===== src/rtl/seq_alu.sv =====
// Sequential ALU: single-cycle logic/arith/shift/rotate ops, plus iterative signed
// MUL and DIV that return a 2*WIDTH result through a start/busy/done handshake.
module seq_alu #(
    parameter int WIDTH = 32,
    parameter int SHW   = $clog2(WIDTH)
) (
    input  logic                 clk,
    input  logic                 reset,
    input  logic                 start,
    input  logic [4:0]           opperation_signal,
    input  logic [WIDTH-1:0]     A,
    input  logic [WIDTH-1:0]     B,
    output logic                 busy,
    output logic                 done,
    output logic [2*WIDTH-1:0]   C,
    output logic                 div_by_zero
);

    localparam logic [4:0] OP_ADD  = 5'b00101;
    localparam logic [4:0] OP_SUB  = 5'b00110;
    localparam logic [4:0] OP_AND  = 5'b00111;
    localparam logic [4:0] OP_OR   = 5'b01000;
    localparam logic [4:0] OP_SHR  = 5'b01001;
    localparam logic [4:0] OP_SHL  = 5'b01010;
    localparam logic [4:0] OP_ROR  = 5'b01011;
    localparam logic [4:0] OP_ROL  = 5'b01100;
    localparam logic [4:0] OP_ADDI = 5'b01101;
    localparam logic [4:0] OP_ANDI = 5'b01110;
    localparam logic [4:0] OP_ORI  = 5'b01111;
    localparam logic [4:0] OP_MUL  = 5'b10000;
    localparam logic [4:0] OP_DIV  = 5'b10001;
    localparam logic [4:0] OP_NEG  = 5'b10010;
    localparam logic [4:0] OP_NOT  = 5'b10011;
    localparam logic [4:0] OP_INC  = 5'b11111;

    // The extra count value after the last shift step is the sign-fixup cycle.
    localparam logic [SHW:0] LAST_STEP = (SHW+1)'(WIDTH);

    typedef enum logic [1:0] {IDLE, RUN, DONE} state_t;

    state_t               stateQ, stateD;
    logic [4:0]           opQ, opD;
    logic [SHW:0]         cntQ, cntD;
    logic [2*WIDTH-1:0]   workAQ, workAD;
    logic [WIDTH-1:0]     workBQ, workBD;
    logic [2*WIDTH-1:0]   accQ, accD;
    logic                 signResQ, signResD;
    logic                 signRemQ, signRemD;
    logic [2*WIDTH-1:0]   resultQ, resultD;
    logic                 dbzQ, dbzD;

    logic [WIDTH-1:0]     singleRes;
    logic [WIDTH-1:0]     absA, absB;
    logic [2*WIDTH-1:0]   rorWide, rolWide;
    logic                 bTooBig;
    logic                 accept;
    logic                 isIterative;
    logic [WIDTH:0]       remShift, divisorExt, remSub;
    logic [WIDTH-1:0]     quotMag, remMag;

    assign busy        = (stateQ == RUN);
    assign done        = (stateQ == DONE);
    assign C           = resultQ;
    assign div_by_zero = dbzQ;

    assign accept      = start && (stateQ != RUN);
    assign isIterative = (opperation_signal == OP_MUL) ||
                         ((opperation_signal == OP_DIV) && (B != '0));

    // Result of the one-cycle opcodes, computed straight from the live operands.
    always_comb begin
        singleRes = '0;
        absA      = A[WIDTH-1] ? (~A + WIDTH'(1)) : A;
        absB      = B[WIDTH-1] ? (~B + WIDTH'(1)) : B;
        bTooBig   = |B[WIDTH-1:SHW];
        rorWide   = {A, A} >> B[SHW-1:0];
        rolWide   = {A, A} << B[SHW-1:0];
        case (opperation_signal)
            OP_ADD, OP_ADDI: singleRes = A + B;
            OP_SUB:          singleRes = A - B;
            OP_AND, OP_ANDI: singleRes = A & B;
            OP_OR,  OP_ORI:  singleRes = A | B;
            OP_SHR:          singleRes = bTooBig ? '0 : (A >> B[SHW-1:0]);
            OP_SHL:          singleRes = bTooBig ? '0 : (A << B[SHW-1:0]);
            OP_ROR:          singleRes = rorWide[WIDTH-1:0];
            OP_ROL:          singleRes = rolWide[2*WIDTH-1:WIDTH];
            OP_NEG:          singleRes = ~A + WIDTH'(1);
            OP_NOT:          singleRes = ~A;
            OP_INC:          singleRes = A + WIDTH'(1);
            default:         singleRes = '0;
        endcase
    end

    // One restoring-division step: shift the next dividend bit into the remainder.
    always_comb begin
        remShift   = {accQ[WIDTH-1:0], workAQ[WIDTH-1]};
        divisorExt = {1'b0, workBQ};
        remSub     = remShift - divisorExt;
        quotMag    = workAQ[WIDTH-1:0];
        remMag     = accQ[WIDTH-1:0];
    end

    // Next-state logic: operand capture on accept, one iteration per RUN cycle.
    always_comb begin
        stateD   = stateQ;
        opD      = opQ;
        cntD     = cntQ;
        workAD   = workAQ;
        workBD   = workBQ;
        accD     = accQ;
        signResD = signResQ;
        signRemD = signRemQ;
        resultD  = resultQ;
        dbzD     = dbzQ;
        case (stateQ)
            IDLE, DONE: begin
                if (accept) begin
                    opD  = opperation_signal;
                    dbzD = 1'b0;
                    if (isIterative) begin
                        stateD   = RUN;
                        cntD     = '0;
                        workAD   = {{WIDTH{1'b0}}, absA};
                        workBD   = absB;
                        accD     = '0;
                        signResD = A[WIDTH-1] ^ B[WIDTH-1];
                        signRemD = A[WIDTH-1];
                    end else if (opperation_signal == OP_DIV) begin
                        stateD  = DONE;
                        resultD = {A, {WIDTH{1'b1}}};
                        dbzD    = 1'b1;
                    end else begin
                        stateD  = DONE;
                        resultD = {{WIDTH{1'b0}}, singleRes};
                    end
                end else if (stateQ == DONE) begin
                    stateD = IDLE;
                end
            end
            RUN: begin
                if (cntQ == LAST_STEP) begin
                    stateD = DONE;
                    if (opQ == OP_MUL) begin
                        resultD = signResQ ? -accQ : accQ;
                    end else begin
                        resultD = {(signRemQ ? -remMag : remMag),
                                   (signResQ ? -quotMag : quotMag)};
                    end
                end else begin
                    cntD = cntQ + (SHW+1)'(1);
                    if (opQ == OP_MUL) begin
                        if (workBQ[0]) begin
                            accD = accQ + workAQ;
                        end
                        workAD = workAQ << 1;
                        workBD = workBQ >> 1;
                    end else begin
                        accD = '0;
                        if (remShift >= divisorExt) begin
                            accD[WIDTH:0] = remSub;
                            workAD = {{WIDTH{1'b0}}, workAQ[WIDTH-2:0], 1'b1};
                        end else begin
                            accD[WIDTH:0] = remShift;
                            workAD = {{WIDTH{1'b0}}, workAQ[WIDTH-2:0], 1'b0};
                        end
                    end
                end
            end
            default: stateD = IDLE;
        endcase
    end

    // State and datapath registers with synchronous reset.
    always_ff @(posedge clk) begin
        if (reset) begin
            stateQ   <= IDLE;
            opQ      <= '0;
            cntQ     <= '0;
            workAQ   <= '0;
            workBQ   <= '0;
            accQ     <= '0;
            signResQ <= 1'b0;
            signRemQ <= 1'b0;
            resultQ  <= '0;
            dbzQ     <= 1'b0;
        end else begin
            stateQ   <= stateD;
            opQ      <= opD;
            cntQ     <= cntD;
            workAQ   <= workAD;
            workBQ   <= workBD;
            accQ     <= accD;
            signResQ <= signResD;
            signRemQ <= signRemD;
            resultQ  <= resultD;
            dbzQ     <= dbzD;
        end
    end

endmodule


===== config.mk =====
export PLATFORM = ihp-sg13g2
export DESIGN_NAME = seq_alu
export DESIGN_NICKNAME = d
export VERILOG_FILES = /design/src/rtl/seq_alu.sv
export SDC_FILE = /design/constraint.sdc
export NUM_CORES = 2
export LEC_CHECK = 0
export ABC_AREA = 1
export BUFFER_PORTS_ARGS = -buffer_cell sg13g2_buf_2
export CORE_ASPECT_RATIO = 2
export CORE_MARGIN = 20
export CORE_UTILIZATION = 40
export DETAILED_ROUTE_END_ITERATION = 6
export GPL_TIMING_DRIVEN = 0
export REMOVE_ABC_BUFFERS = 1
export SKIP_LAST_GASP = 1
export SLEW_MARGIN = 20
export SYNTH_ARGS = -nofsm -noshare
export SYNTH_HDL_FRONTEND = slang
export SYNTH_SLANG_ARGS = --single-unit

===== constraint.sdc =====
create_clock -name clk -period 3.9 [get_ports clk]
set_input_delay 0.195 -clock clk [delete_from_list [all_inputs] [get_ports clk]]
set_output_delay 0.195 -clock clk [all_outputs]
set_load 0.05 [all_outputs]

* Yosys cells after proc, flatten, opt, wreduce, memory -nomap -nowiden
Index checks and enable logic that the tools add are counted.
** Storage, ports and cells
- Register bits :: 240
** Operators by class
- Shifts and indexed selects :: 4
- Multiplexer cells :: 43
- Reductions and logical operators :: 18
- Eq/ne operators :: 29
- Add/subtract/negate cells :: 11
- $lt $le $gt $ge :: 1
- Bitwise gates (word level) :: 5
** Operators by type and width (number)
- 2-to-1 mux 64 bit :: 15
- one-hot mux 64 bit (2 select lines) :: 3
- one-hot mux 32 bit (11 select lines) :: 1
- 2-to-1 mux 32 bit :: 10
- adder 32 x 1 -> 32 bit (second input constant) :: 3
- adder 64 bit :: 1
- negator 32 bit :: 2
- negator 64 bit :: 1
- NOT 32 bit :: 2
- one-hot mux 32 bit (2 select lines) :: 1
- left shift 64 x 5 -> 64 bit :: 1
- right shift 64 x 5 -> 32 bit :: 1
- equality test 5 x 4 -> 1 bit (second input constant) :: 8
- >= comparator 33 x 32 -> 1 bit :: 1
- 2-to-1 mux 33 bit :: 1
- subtractor 33 x 32 -> 33 bit :: 1
- adder 32 bit :: 1
- bitwise AND 32 bit :: 1
- bitwise OR 32 bit :: 1
- nonzero test 32 bit :: 1
- left shift 32 x 5 -> 32 bit :: 1
- right shift 32 x 5 -> 32 bit :: 1
- subtractor 32 bit :: 1
- equality test 5 bit (second input constant) :: 6
- 24 further kinds :: 46

* Longest topological paths before layout
- Depth after elaboration :: 7
- Mapped depth :: 48
- Depth with buffers taken out :: 47

* Worst setup path before layout
Ideal clock, no wire load.
- Path kind :: flip-flop to flip-flop
- Start :: register accQ[0]
- End :: register resultQ[62], in the netlist C[62]
- Data arrival time :: 3.776 ns
- Cell stages (with the launch flop) :: 49
- Period minus slack after synthesis :: 3.899 ns
- Path slack :: 0.001 ns
- Path through :: dfrbpq_1 > buf_16 > nor3_2 > nand2_2 > nor2_2 > nand2_2 > nor2_2 > nand2_2 > nor2_2 > nand2_2 > nor2_2 > nand2_2 > nor2_2 > nand2_2 > nor2_2 > nand2_2 > nor2_2 > nand2_2 > [... 13 more ...] > nand2_2 > nor2_2 > nand2_2 > nor3_2 > nand3_1 > buf_4 > nor3_2 > nand2_2 > nor2_2 > nand2_2 > o21ai_1 > buf_8 > nand3_1 > a21oi_1 > o21ai_1 > nand2_2 > nand2_2 > a21oi_2
** Between the ends
- Longest elaborated chain between the ends :: 5
- Elaborated cells on any way between the ends :: 7
** Ends and longest elaborated chain
- start: declaration :: line 46 : logic [2*WIDTH-1:0] accQ, accD;
- start signal: assignment :: line 181 : accQ <= '0;
- start signal: assignment :: line 192 : accQ <= accD;
- negator 64 bit or negator 32 bit (tied branches) :: line 144, 146
- 2-to-1 mux 64 bit or 2-to-1 mux 32 bit (tied branches) :: line 144, 146
- 2-to-1 mux 64 bit (*) :: line 143 : if (opQ == OP_MUL) begin
- 2-to-1 mux 64 bit (*) :: line 141 : if (cntQ == LAST_STEP) begin
- one-hot mux 64 bit (2 select lines) (*) :: line 115 : case (stateQ)
- end signal: assignment :: line 195 : resultQ <= resultD;
- end: declaration :: line 49 : logic [2*WIDTH-1:0] resultQ, resultD;
Mark *: on every way between the ends. The rest lies on a longest branch, timed or not. The select of a mux whose other input is x is not followed.
A chain may end at the register's enable or synchronous reset.

* Worst setup path in the final report
- Start :: register accQ[1]
- End :: register resultQ[51], in the netlist C[51]
The elaborated chain is that of the path after synthesis.

==> metrics.csv <==
metric,value,unit
Int Pwr,5670,uW
pre-CTS setup slack,-2.95,ns
placer congestion estimate,0.704,
leakage,4.63,uW
Pwr per Cell Area,133,nW/um2
Antenna Cells,0,
Mapped Area,52800,um2
switching power,2260,uW
row cnt,135,
fraction of layout cells with a size suffix above 1,0.0902,
final critical-path share of the clock period,1.39,
clk buf depth,3,
Die H,554,um
fin crit period,5.42,ns
CP max stage delay,0.22,ns
Slew Limit Fails,0,
final wirelength,192000,um
Worst Max-Slew Pin Slew,0.818,ns
final hold violations,0,
Yosys cell types,38,
Final Skew,0.0250,ns
GR Util Metal4,0.0675,
initial antenna violation count,4,
status,finished with violations,
clock share of power,0.309,
Metal3 Usage GRT,0.188,
Main synth FF type,dfrbpq_1,
Max-Slew Margin vs Limit,0.674,
CTS H-Tree Depth,3,
Worst setup SP type,flip-flop,
Die W,297,um
utilization after layout,0.455,
CP max FO,8,
final global-route overflow total,0,
warnings from Yosys,1,
Tot Pwr,7930,uW
Wirelength per Cell,34.5,um
busiest grt layer,Metal2,
syn_area_per_cell,10.9,um2
hold-fix buffer count after cts,0,
CP Class,reg -> reg,
max-fanout violation count,0,
CP max stage cell,dfrbpq_2,
Syn Inst Count,4842,
CTS buffer count,39,
# Taps,0,
Final ANT Viol Nets,0,
fillers,8594,
largest net degree at the start of global routing,9,
Root Driver,buf_16,
Metal2 Resource Use GR,0.358,
CTS tree,built,
area of the multi-input gates,33800,um2
failing checks,negative setup slack,
Vias,37901,
Buffers on Ports,138,
Final WS setup,-1.52,ns
CORE AREA,131000,um2
Synth top area share,0.223,
Area Growth Syn to Fin,12.8,%
required time worst endpoint,4.06,ns
FMAX,184,MHz
HP Class,in -> reg,
largest area contributor in the netlist,dfrbpq_1,
vias in the first global route,32794,
Nets,5624,
GRT Overall Usage,0.147,
Worst Path Arrival,5.58,ns
Synth Register Bits,240,
clk sink count,240,
Gate power share,0.253,
Crit path top cell by count,buf_1,
Worst-Skew Late Latency,0.30,ns
vias per inst,6.83,
Worst-path clk slew,0.03,ns
switching share of power,0.284,
Initial Util,0.404,
initial detailed-routing violation count,4025,
Crit. End Element,flip-flop,
RSZ-0062 raised after global routing,yes,
sequential share of the synthesized area,0.223,
Reg power frac,0.439,
final-report setup violation count,90,
worst vdd ir,0.00871,V
FF+latch area,11800,um2
Ports,139,
Post-DP HPWL,156000,um
Max Cap Viol,0,
DR pass1 iterations,5,
full die area,164000,um2
first-pass GRT wire length,267000,um
Remaining DRCs,0,
synth top area cells,"dfrbpq_1 (22%), nand2_1 (13%), a21oi_1 (13%)",
==> flip-flops by register name, summed over array words and instances (netlist names) <==
| name | cells |
|---|---|
| C | 64 |
| accQ | 64 |
| workAQ | 64 |
| workBQ | 32 |
| cntQ | 6 |
| opQ | 5 |
| stateQ | 2 |
| div_by_zero | 1 |
| signRemQ | 1 |
| signResQ | 1 |
==> synth_stat cells (all sizes together) (69+ instances only) <==
cell type  instances
a21oi            744
a22oi             69
buf              462
dfrbpq           240
inv              482
nand2            963
nand2b           112
nand3            205
nor2             471
nor3             107
o21ai            472
xnor2            163
==> per-stage QoR <==
| stage | setup TNS (ns) | cells | instance area (um2) | hold WS [ns] |
|---|---|---|---|---|
| CTS | -40.61 | 5418 | 57400 | 0.0932 |
| global placement | -2496.59 | 4755 | 50600 | 0.279 |
| finish | -43.00 | 5552 | 59500 | 0.148 |
| global route | -75.53 | 5552 | 59500 | 0.0879 |
| floorplan | -842.61 | 4617 | 49300 | 0.248 |
| detailed placement | -288.73 | 5188 | 53700 | 0.282 |
==> routing by layer <==
metal	up-vias	routed length, um
Metal1	17281	-
Metal2	17226	79200
Metal3	3221	69600
Metal4	173	41800
Metal5	-	1050
==> cells in the final DEF, fill, tap and decap left out, types with 50 or more instances in the layout <==
| cell type | n |
|---|---|
| nand2_1 | 822 |
| buf_2 | 159 |
| a21o_1 | 53 |
| nand3_1 | 205 |
| a21oi_1 | 724 |
| nand2_2 | 141 |
| nor3_1 | 94 |
| tiehi | 240 |
| dfrbpq_1 | 235 |
| nand2b_1 | 109 |
| a221oi_1 | 68 |
| buf_1 | 696 |
| xnor2_1 | 163 |
| o21ai_1 | 472 |
| buf_16 | 55 |
| a22oi_1 | 69 |
| nor2_1 | 437 |
| inv_1 | 440 |
| mux2_1 | 50 |
==> logic make-up after synthesis <==
kind of cell,Yosys count,synth area share
other,1,0.000137
buffers and inverters,946,0.150
XOR/XNOR,176,0.0484
AO/OA/AOI/OAI,1406,0.255
flip-flops,240,0.223
multiplexers,50,0.0172
AND/OR/NAND/NOR,2023,0.307
==> what timing repair did <==
action | 4_1_cts | 5_1_grt
gates cloned | 0 | 0
pin swaps | 34 | 72
resized for setup | 127 | 198
setup buffers | 199 | 177
endpoints found under the setup margin | 213 | 144
==> worst paths after layout <==
path | start | end | slack (ns) | depth (start not counted)
worst min-delay path | opperation_signal[2] | opQ[2] | 0.15 | 3
worst max-delay path | accQ[1] | C[51] | -1.52 | 65
worst max register to register | accQ[1] | C[51] | -1.52 | 65
worst min register to register | C[3] | C[3] | 0.29 | 2
==> worst max-delay path, delay by kind of cell (launching register included) <==
kind	cells	cell delay (ns)
buf+inv	43	3.13
simple gates	18	1.52
compound gates	3	0.38
flops	1	0.22
xor+xnor	1	0.08
==> final cells by class <==
cell class / instances / area share
Clock buffer: 41 / 0.0312
Timing Repair Buffer: 894 / 0.128
Multi-Input combinational cell: 3655 / 0.568
Sequential cell: 240 / 0.198
Tie cell: 240 / 0.0293
Inverter: 482 / 0.0466
==> power by group through the flow <==
stage,sequential (uW),combinational [uW],clock [uW]
2_1_floorplan,3560,922,0
3_3_place_gp,3510,1560,0
3_5_place_dp,3510,1610,0
4_1_cts,3480,1710,2450
5_1_grt,3490,2150,2550
6_report,3480,2000,2450
Power figures use the tool's default switching activity.
